$ cat config.mk
export PLATFORM = asap7
export DESIGN_NAME = nibble_serial_adder_ctrl
export DESIGN_NICKNAME = d
export VERILOG_FILES = /design/src/rtl/adder_pkg.sv /design/src/rtl/fulladder_4bit.sv /design/src/rtl/nibble_serial_adder_ctrl.sv
export SDC_FILE = /design/constraint.sdc
export NUM_CORES = 1
export LEC_CHECK = 0
export BUFFER_PORTS_ARGS = -buffer_cell BUFx2_ASAP7_75t_R
export CAP_MARGIN = 40
export CELL_PAD_IN_SITES_DETAIL_PLACEMENT = 1
export CELL_PAD_IN_SITES_GLOBAL_PLACEMENT = 2
export CORE_MARGIN = 1
export CORE_UTILIZATION = 39
export CORNER = TC
export CTS_CLUSTER_SIZE = 10
export DETAILED_ROUTE_END_ITERATION = 10
export PLACE_DENSITY = 0.89
export SLEW_MARGIN = 5
export SYNTH_ARGS = -nofsm -noshare
export SYNTH_HDL_FRONTEND = slang
export SYNTH_SLANG_ARGS = --single-unit
$ cat constraint.sdc
# times in ps, capacitances in fF
create_clock -name clk -period 510 [get_ports clk]
set_clock_uncertainty 5 [all_clocks]
set_input_delay 51 -clock clk [delete_from_list [all_inputs] [get_ports clk]]
set_output_delay 51 -clock clk [all_outputs]
set_load 1 [all_outputs]
$ cat src/rtl/adder_pkg.sv
// Shared definitions for the nibble-serial adder controller.
// Contents: nibble width, controller state encoding, index-width helper.
package adder_pkg;

   localparam int unsigned NIBBLE_W = 4;

   typedef enum logic [1:0] {
      IDLE = 2'd0,
      RUN  = 2'd1,
      DONE = 2'd2
   } state_e;

   // Width of a counter addressing n nibbles; never narrower than one bit.
   function automatic int unsigned idx_width(input int unsigned n);
      return (n > 32'd1) ? int'($clog2(n)) : 32'd1;
   endfunction

endpackage

$ cat src/rtl/fulladder_4bit.sv
// Purely combinational 4-bit ripple adder slice.
// Ports: sum/carry_out results; carry_in, a, b operands.
module fulladder_4bit (
   output logic [3:0] sum,
   output logic       carry_out,
   input  logic       carry_in,
   input  logic [3:0] a,
   input  logic [3:0] b
);

   assign {carry_out, sum} = 5'(a) + 5'(b) + 5'(carry_in);

endmodule

$ cat src/rtl/nibble_serial_adder_ctrl.sv
// Time-shares one fulladder_4bit slice to add/subtract W-bit operands,
// one nibble per clock, LSB nibble first.
// Ports:
//   clk, rst         clock, asynchronous active-high reset
//   start            begin an operation (honoured only in IDLE)
//   sub, cin         0 = a+b+cin, 1 = a-b-cin (cin acts as borrow-in)
//   a_in, b_in       W-bit operands, latched on the accepted start
//   busy             high while nibbles are being processed
//   done             one-cycle pulse when result/cout/ovf are valid
//   result, cout, ovf  sum/difference, carry (1 = no borrow), signed overflow
module nibble_serial_adder_ctrl
   import adder_pkg::*;
#(
   parameter int unsigned NIBBLES = 4
) (
   input  logic                         clk,
   input  logic                         rst,
   input  logic                         start,
   input  logic                         sub,
   input  logic                         cin,
   input  logic [NIBBLE_W*NIBBLES-1:0]  a_in,
   input  logic [NIBBLE_W*NIBBLES-1:0]  b_in,
   output logic                         busy,
   output logic                         done,
   output logic [NIBBLE_W*NIBBLES-1:0]  result,
   output logic                         cout,
   output logic                         ovf
);

   localparam int unsigned W     = NIBBLE_W * NIBBLES;
   localparam int unsigned IDX_W = idx_width(NIBBLES);
   localparam logic [IDX_W-1:0] LAST_IDX = IDX_W'(NIBBLES - 1);

   state_e             state_q;
   logic [IDX_W-1:0]   idx_q;
   logic               carry_q;
   logic [W-1:0]       a_q;
   logic [W-1:0]       b_q;
   logic [W-1:0]       result_q;
   logic [W-1:0]       result_d;
   logic               cout_q;
   logic               ovf_q;
   logic               busy_q;
   logic               done_q;

   logic [31:0]         nib_sh;
   logic [NIBBLE_W-1:0] slice_a;
   logic [NIBBLE_W-1:0] slice_b;
   logic [NIBBLE_W-1:0] slice_sum;
   logic                slice_cout;
   logic [W-1:0]        nib_mask;

   // Select the current nibble of each operand; shifting avoids
   // out-of-range part-selects when NIBBLES is 1.
   assign nib_sh   = 32'(NIBBLE_W) * 32'(idx_q);
   assign slice_a  = NIBBLE_W'(a_q >> nib_sh);
   assign slice_b  = NIBBLE_W'(b_q >> nib_sh);
   assign nib_mask = W'({NIBBLE_W{1'b1}}) << nib_sh;
   assign result_d = (result_q & ~nib_mask) | (W'(slice_sum) << nib_sh);

   fulladder_4bit u_slice (
      .sum       (slice_sum),
      .carry_out (slice_cout),
      .carry_in  (carry_q),
      .a         (slice_a),
      .b         (slice_b)
   );

   // Sequencer: latch operands, walk the nibbles, pulse done.
   always_ff @(posedge clk or posedge rst) begin
      if (rst) begin
         state_q  <= IDLE;
         idx_q    <= '0;
         carry_q  <= 1'b0;
         a_q      <= '0;
         b_q      <= '0;
         result_q <= '0;
         cout_q   <= 1'b0;
         ovf_q    <= 1'b0;
         busy_q   <= 1'b0;
         done_q   <= 1'b0;
      end else begin
         done_q <= 1'b0;
         case (state_q)
            IDLE: begin
               if (start) begin
                  // Subtraction is a + ~b + ~borrow.
                  a_q      <= a_in;
                  b_q      <= sub ? ~b_in : b_in;
                  carry_q  <= cin ^ sub;
                  result_q <= '0;
                  idx_q    <= '0;
                  busy_q   <= 1'b1;
                  state_q  <= RUN;
               end
            end
            RUN: begin
               result_q <= result_d;
               carry_q  <= slice_cout;
               idx_q    <= idx_q + IDX_W'(1);
               if (idx_q == LAST_IDX) begin
                  cout_q  <= slice_cout;
                  ovf_q   <= (a_q[W-1] == b_q[W-1]) &&
                             (slice_sum[NIBBLE_W-1] != a_q[W-1]);
                  busy_q  <= 1'b0;
                  done_q  <= 1'b1;
                  state_q <= DONE;
               end
            end
            DONE: begin
               state_q <= IDLE;
            end
            default: begin
               state_q <= IDLE;
            end
         endcase
      end
   end

   assign busy   = busy_q;
   assign done   = done_q;
   assign result = result_q;
   assign cout   = cout_q;
   assign ovf    = ovf_q;

endmodule

* Word level (Yosys, flattened, before mapping)
Cells that the tools add are included. W data, S select, Z words.
Cells by class: add/subtract/negate cells 3, muxes and demuxes 15, eq/ne operators 6, shift-type cells 4, bitwise gates (word level) 5, reduce and logical (&&, ||, !) cells 8
Operators by type and width (count):
- $mux W16 | 2
- $not A16 Y16 | 2
- $pmux W16 S2 | 1
- $shr A16 B4 Y4 | 2
- $and A16 B16 Y16 | 1
- $or A16 B16 Y16 | 1
- $shl A4 B4 Y16 | 1
- $shl A4 B4 Y16 const A | 1
- $pmux W2 S2 | 2
- $reduce_and A2 Y1 | 4
- $mux W2 | 3
- $add A4 B4 Y5 | 1
- $add A5 B1 Y5 | 1
- $mux W1 | 5
- $ne A2 B2 Y1 const B | 2
- $pmux W1 S2 | 2
- $reduce_and A3 Y1 | 1
- $add A2 B1 Y2 const B | 1
- $eq A2 B1 Y1 const B | 1
- $eq A2 B2 Y1 const B | 1
- $logic_not A2 Y1 | 1
- $reduce_bool A2 Y1 | 1
- $eq A1 B1 Y1 | 1
- $logic_and A1 B1 Y1 | 1
- 2 further kinds | 2
Storage, ports and cells: flip-flop bits (word level) 57, output and inout bits 20, logic and storage cells 51

* Longest topological paths before layout
Gate-level depths: netlist of run 1.
word-level depth 6, mapped depth 12, gate-level depth less buffers 11

* Modules after synthesis
Synthesis of run 1 repeated with hierarchy kept, for this count alone.
Second synthesis, totals: cell total of the unflattened synthesis 295, area, all modules 44.396 um^2
Modules (own cells, without submodules):
- nibble_serial_adder_ctrl | instances 1, cells an instance 281, area an instance 42.603 um^2
- fulladder_4bit | instances 1, cells an instance 14, area an instance 1.793 um^2

* Least setup slack after synthesis of run 1
Ideal clock, no wire load.
kind reg2reg, start register idx_q[1], end register ovf_q, in the netlist ovf, path slack 123.7 ps, cell stages (with the launch flop) 13, period minus slack after synthesis 386.3 ps, arrival time 359.8 ps, buffers on the path 1, required time 483.5 ps, path through DFFASRHQNx1 > BUFx2 > AND2x2 > AO21x1 > OR2x2 > OA21x2 > FAx1 > INVx1 > AO32x1 > AO31x2 > XNOR2x1 > NOR2x1 > AO221x1
Between the ends: cells in the longest elaborated chain, start to end 5, elaborated cells between the ends (all ways) 8
RTL lines:
- start: declaration | RTL line nibble_serial_adder_ctrl.sv:35 | logic [IDX_W-1:0] idx_q;
- start signal: assignment | RTL line nibble_serial_adder_ctrl.sv:100 | idx_q <= idx_q + IDX_W'(1);
- $shr A16 B4 Y4, on equally long branches | RTL line nibble_serial_adder_ctrl.sv:56, nibble_serial_adder_ctrl.sv:57
- $add A4 B4 Y5 | RTL line fulladder_4bit.sv:11 | assign {carry_out, sum} = 5'(a) + 5'(b) + 5'(carry_in);
- $add A5 B1 Y5 | RTL line fulladder_4bit.sv:11
- $ne A1 B1 Y1 | RTL line nibble_serial_adder_ctrl.sv:104 | (slice_sum[NIBBLE_W-1] != a_q[W-1]);
- $logic_and A1 B1 Y1 | RTL line nibble_serial_adder_ctrl.sv:103 | ovf_q <= (a_q[W-1] == b_q[W-1]) &&
- end signal: assignment | RTL line nibble_serial_adder_ctrl.sv:103
- end: declaration | RTL line nibble_serial_adder_ctrl.sv:42 | logic ovf_q;
Several ways; a longest one is shown, not always the timed one. A chain may end at the register's enable or synchronous reset.

* Worst setup path in the final report of run 1
Same ends and word-level chain as after synthesis.

==> impl_metrics.toml, run 1 <==
[sta]
final-max-slew-violation-count = 0
number_of_failing_hold_endpoints_at_the_final_stage = 0
worst_slew_margin_rel = 0.6044
post-route-worst-setup-slack_ps = 82.03
setup_violations = 0
fin_hold_ws_ps = 5.602
unrepaired_setup_endpoints_after_global_routing = "no"
fmax_ghz = 2.337
final_min_period_over_clock_period = 0.8392
period_minus_slack_ps = 428.0
totalNegativeSetupSlack_ps = 0
worst-slew-pin-transition_ps = 126.6

[cells_and_area]
layout.filler_cells = 761
multi_input_comb_area_um2 = 21.77
area.growth.synth_to_final_pct = 22.33
layout-drive-gt1-share = 0.4368
regArea_um2 = 21.61
post_route_cell_area_um2 = 56.47
num-nets-final = 453
diodes = 0
final-instance-count-excl-fill = 497
utilization = 0.4965

[clock_tree]
path_clk_slew_ps = 20
cts_root_buffer = "BUFx4"
post-cts-setup-buffers = 0
cts_tree = "done"
cts_resized = 0
numClockSinks = 57
cts_made_buffers = 9
cts_htree_levels = 3
clock_network_latency_to_the_later_pin_of_the_worst_skew_pair_ps = 61
clock_path_buffers = 2

[yosys]
synth-main-ff-cell = "DFFASRHQNx1"
share_of_the_yosys_chip_area_belonging_to_registers = 0.4681
ys_top_cells_by_area = "DFFASRHQNx1 47%, OA21x2 8.6%, NAND2x1 8.0%, XOR2x2 6.3%, AO211x2 4.0%"
synth-simple-area-share = 0.1494
yosys.cell_count.top_type = "DFFASRHQNx1"
synth_cells = 301
netlist-cell-type-count = 31
number_of_storage_elements_in_the_synthesis_netlist = 57
synth_largest_type_area_fraction = 0.4681
synthesized_area_fraction_occupied_by_xor_and_xnor_cells = 0.07328
synth_compound_area_frac = 0.2372
syn_avg_cell_area_um2 = 0.1534
synthAdderAreaFrac = 0.01169
ffs_w_async_s_r_synth = 1.000
synth_comb_area_leader = "compound AO/OA/AOI/OAI gates"
yosys_warns = 1
synth_top_cell_by_area = "DFFASRHQNx1"
synth_commonest_cells = "57 x DFFASRHQNx1, 42 x NAND2x1, 39 x OA21x2"
netlist_area_um2 = 46.16

[placed_design]
finalWeightedCongestion = 0.5591
pre_cts_ws_ps = 77.27
place.port_buffers = 56
dp_cells = 477
dpl-instance-area_um2 = 53.89
dp.final_hpwl_um = 642.5

[drt]
routedWlPerCell_um = 1.742
drt_drc_violations_left = 0
drt_iter0_markers = 57
routed-via-count = 3044
antenna_violating_nets_post_route = 0
finalWirelength_um = 866
drt-pass1-iter-count = 4
avgViaCountPerCell = 6.125

[power_and_ir_drop]
clock_power_share = 0.124
p_comb_frac = 0.563
power.density_nw_per_um2 = 15430
total_power_mw = 0.8712
switching_power_mw = 0.3392
power_switching_share = 0.3894
leakage_dissipation_nw = 36.20
p_int_mw = 0.5319
vdd_ir_drop_max_uv = 4612
seqPwrFrac = 0.313

[critical_path]
worst-path-max-fanout = 16
endpoint_kind = "register"
criticalPathCategory = "reg2reg"
reg2reg_setup_slack_ps = 82
regToRegStartpoint = "idx_q[1]"
critPathLaunchType = "register"
critical_path_arrival_ps = 468
crit_path_top_delay_cell = "DFFASRHQNx1"
timing.reg2reg.worst_path_depth = 11
rr_endpoint = "ovf"
crit_path_cell_trace = "INVx2 > AO21x1 > OR2x2 > OA21x2 > FAx1 > INVx1 > AO32x1 > AO31x2 > XNOR2x1 > NOR2x1 > AO221x1"
worst_ep_required_time_ps = 550
critPathMaxStageDelay_ps = 98

[floorplan]
design.die.area_um2 = 165.9
die_x_um = 12.88
design.core.area_um2 = 113.7
initial_core_util = 0.4059
io_pins = 57
dieHeight_um = 12.88
placement_rows = 39

[outcome]
status = "finished clean"

[global_routing]
via_count_of_the_first_global_routing_pass = 2957
largest_net_degree_at_the_start_of_global_routing = 58
wire_length_of_the_first_global_routing_pass_um = 1412
globalRouteTotalUtil = 0.06710
overflow_after_grt = 0

[hold_path]
hold-path-cell-count = 2
hold_start = "a_in[2]"
hold_crit_endpoint = "a_q[2]"
hold_path.class = "in2reg"

[job]
maxCapViolations = 0
## how the worst max path moves through the flow
stage	startpoint	end	slack (ps)	depth (start not counted)
2_1_floorplan	idx_q[1]	ovf	124	12
3_3_place_gp	idx_q[1]	ovf	89	11
3_5_place_dp	idx_q[1]	ovf	77	11
4_1_cts	idx_q[1]	ovf	77	11
5_1_grt	idx_q[1]	result[1]	60	8
6_report	idx_q[1]	ovf	82	11
## kinds of logic after synthesis
family	count (synthesis)
flops	57
simple gates	77
compound gates	94
xor+xnor	21
other cells	1
fa+ha+maj	3
buf+inv	48
## what timing repair did
action | CTS | global route
setup endpoints to repair | 0 | 0
hold buffers | 0 | 2
hold endpoints to repair | 0 | 1
## power by group through the flow
stage               clock (mW)  combinational, mW  sequential (mW)
detailed placement           0              0.491            0.277
CTS                      0.109              0.494            0.274
finish                   0.108              0.491            0.272
floorplan                    0              0.438            0.262
global route             0.114              0.519            0.278
global placement             0              0.486            0.277
## area by class of cell
cell class | count | area share
clock buffer | 15 | 0.03047
clock inverter | 1 | 0.001291
inverter | 31 | 0.02479
multi-input combinational | 195 | 0.3855
sequential | 57 | 0.3827
tap | 78 | 0.04028
tie | 57 | 0.04415
timing repair buffer | 63 | 0.09089
## metal layers
layer / share of wire / GRT usage / routed length (um) / up-vias
M2: 0.39 / 0.1443 / 337 / 1709
M3: 0.47 / 0.1296 / 409 / 138
M6: 0 / 0 / 0 / 0
M5: 0.052 / 0.03343 / 45 / 0
M1: - / - / - / 1155
M7: 0 / 0 / 0 / -
M4: 0.084 / 0.02368 / 73 / 42
## worst max-delay path: cells and delay by family, from the launching register on
kind / cells / cell delay [ps]
and+or+nand+nor: 2 / 38
buffers and inverters: 2 / 73
AOI/OAI and AO/OA: 5 / 129
DFF: 1 / 98
adders and majority gates: 1 / 36
xor gates and xnor gates: 1 / 31
## state kept, by name, indices dropped and copies added (netlist names)
name and flops:
state_q 2, carry_q 1, busy 1, result 16, cout 1, b_q 16
idx_q 2, done 1, ovf 1, a_q 16
## cells in the final DEF, fill, tap and decap left out, types with 2 or more instances in the layout
master and count:
XNOR2x2 2, AO22x1 2, BUFx3 3, AND2x2 18, INVx1 28, OAI22x1 2, BUFx16f 2, OR2x2 4
TIEHIx1 57, AND3x1 3, OR3x1 3, BUFx2 61, XOR2x2 18, NOR2x1 4, DFFASRHQNx1 57, OA211x2 8
INVx2 3, AO32x1 4, NAND2x1 42, OAI21x1 8, FAx1 2, AO21x1 21, AO211x2 8, OA21x2 39
BUFx4 9, BUFx10 2
(Power assumes the default switching activity.)
==> run 2: changes to the inputs <==
--- a/config.mk
+++ b/config.mk
@@ -10,11 +10,11 @@
 export CELL_PAD_IN_SITES_DETAIL_PLACEMENT = 1
 export CELL_PAD_IN_SITES_GLOBAL_PLACEMENT = 2
 export CORE_MARGIN = 1
-export CORE_UTILIZATION = 39
+export CORE_UTILIZATION = 35
 export CORNER = TC
 export CTS_CLUSTER_SIZE = 10
 export DETAILED_ROUTE_END_ITERATION = 10
-export PLACE_DENSITY = 0.89
+export PLACE_DENSITY = 0.84
 export SLEW_MARGIN = 5
 export SYNTH_ARGS = -nofsm -noshare
 export SYNTH_HDL_FRONTEND = slang
==> constraint.sdc (replaced) <==
# times in ps, capacitances in fF
create_clock -name clk -period 345 [get_ports clk]
set_clock_uncertainty 5 [all_clocks]
set_input_delay 34.5 -clock clk [delete_from_list [all_inputs] [get_ports clk]]
set_output_delay 34.5 -clock clk [all_outputs]
set_load 1 [all_outputs]
==> impl_metrics.toml, run 2 (synthesis gave the netlist of run 1 again) <==
[clock_tree]
path_clk_slew_ps = 20
cts_made_buffers = 9
clock_network_latency_to_the_later_pin_of_the_worst_skew_pair_ps = 61
clock_path_buffers = 2
numClockSinks = 57
cts_tree = "done"
cts_htree_levels = 3
cts_root_buffer = "BUFx4"

[outcome]
status = "finished, violations left"
violations = "negative setup slack"

[drt]
drt_drc_violations_left = 0
routedWlPerCell_um = 1.707
drt-pass1-iter-count = 3
antenna_violating_nets_post_route = 0
drt_iter0_markers = 53
routed-via-count = 3142
avgViaCountPerCell = 5.819
finalWirelength_um = 922

[cells_and_area]
area.growth.synth_to_final_pct = 29.28
num-nets-final = 490
diodes = 0
mostFrequentLayoutCell = "BUFx2"
post_route_cell_area_um2 = 59.68
layout.filler_cells = 844
layout-drive-gt1-share = 0.4846
layout.cells.most_common_list = "78 x BUFx2, 57 x DFFASRHQNx1, 57 x TIEHIx1, 42 x NAND2x1, 39 x OA21x2"

[sta]
worst-slew-pin-transition_ps = 119.0
fmax_ghz = 2.700
period_minus_slack_ps = 370.3
worst_slew_margin_rel = 0.6281
final-max-slew-violation-count = 0
setup_violations = 15
final_min_period_over_clock_period = 1.073
fin_hold_ws_ps = 6.191
post-route-worst-setup-slack_ps = -25.31
unrepaired_setup_endpoints_after_global_routing = "yes"
number_of_failing_hold_endpoints_at_the_final_stage = 0

[global_routing]
largest_net_degree_at_the_start_of_global_routing = 58
globalRouteTotalUtil = 0.06594
overflow_after_grt = 0
wire_length_of_the_first_global_routing_pass_um = 1502
via_count_of_the_first_global_routing_pass = 3183

[hold_path]
hold_path.class = "in2reg"

[floorplan]
placement_rows = 42
io_pins = 57
dieHeight_um = 13.48
die_x_um = 13.48
initial_core_util = 0.3556
design.core.area_um2 = 129.8
design.die.area_um2 = 181.8

[power_and_ir_drop]
leakage_dissipation_nw = 39.71
vdd_ir_drop_max_uv = 5886
total_power_mw = 1.391
power.density_nw_per_um2 = 23310

[critical_path]
critical_path_arrival_ps = 409
criticalPathCategory = "reg2reg"
worst-path-max-fanout = 6
critPathLaunchType = "register"
endpoint_kind = "register"
worst_ep_required_time_ps = 383

[placed_design]
pre_cts_ws_ps = -31.67
dpl-instance-area_um2 = 55.35
dp.final_hpwl_um = 685.9
place.port_buffers = 56
finalWeightedCongestion = 0.5630

[job]
maxCapViolations = 0
[run 2: path summary, 6_finish.rpt]
path / from / to / slack, ps / cells after the start
worst max-delay path: idx_q[1] / ovf / -25 / 11
worst min-delay path: a_in[2] / a_q[2] / 6 / 3
worst max register to register: idx_q[1] / ovf / -25 / 11
worst min register to register: busy / busy / 51 / 1
max in group asynchronous: rst / a_q[8] / 258 / 6
min in group asynchronous: rst / result[6] / 16 / 5
[run 2: power by group]
group          leakage (nW)  total (mW)  switching, mW  internal, mW
Combinational          27.5       0.849          0.395         0.453
Clock                  1.91       0.148         0.0716        0.0766
Sequential             10.3       0.394         0.0677         0.326
Total                  39.7        1.39          0.535         0.856
[run 2: critical path, stage by stage (launching register included)]
cell,delay [ps]
DFFASRHQNx1,80
BUFx3,30
AND2x2,20
AO21x1,21
OA21x2,27
FAx1,29
INVx1,18
AO32x1,33
AO31x2,22
XNOR2x1,30
NOR2x1,15
AO221x1,21
[run 2: metal layers]
metal	share of wire	up-vias	routed length, um	track usage
M6	0	0	0	0
M4	0.062	37	57	0.02164
M5	0.033	0	30	0.02539
M3	0.50	109	457	0.1330
M7	0	-	0	0
M1	-	1229	-	-
M2	0.41	1767	376	0.1432
[run 2: final cells by class]
type | instances | area (um2) | share of cell area
clock buffers | 14 | 1.487 | 0.02492
tie cells | 57 | 2.493 | 0.04178
repair buffers | 100 | 8.238 | 0.1380
multi-input cells | 195 | 21.83 | 0.3657
flip-flops and latches | 57 | 21.61 | 0.3621
inverters | 31 | 1.429 | 0.02394
well taps | 84 | 2.449 | 0.04105
clock inverters | 2 | 0.1458 | 0.002443
[run 2: repair_timing]
action                                  CTS  global route
endpoints found under the setup margin   14            18
setup buffers                             2             5
pin swaps                                 2             8
hold buffers                             16             3
resized for setup                         1             3
endpoints found under the hold margin    16            28
[run 2: per-stage QoR]
stage,setup TNS (ps),utilization,instances
3_3_place_gp,-106.4,0.4263,497
4_1_cts,-247.1,0.4490,530
6_report,-198.8,0.4597,540
2_1_floorplan,-273.4,-,357
5_1_grt,-401.4,0.4597,540
3_5_place_dp,-227.5,0.4263,497
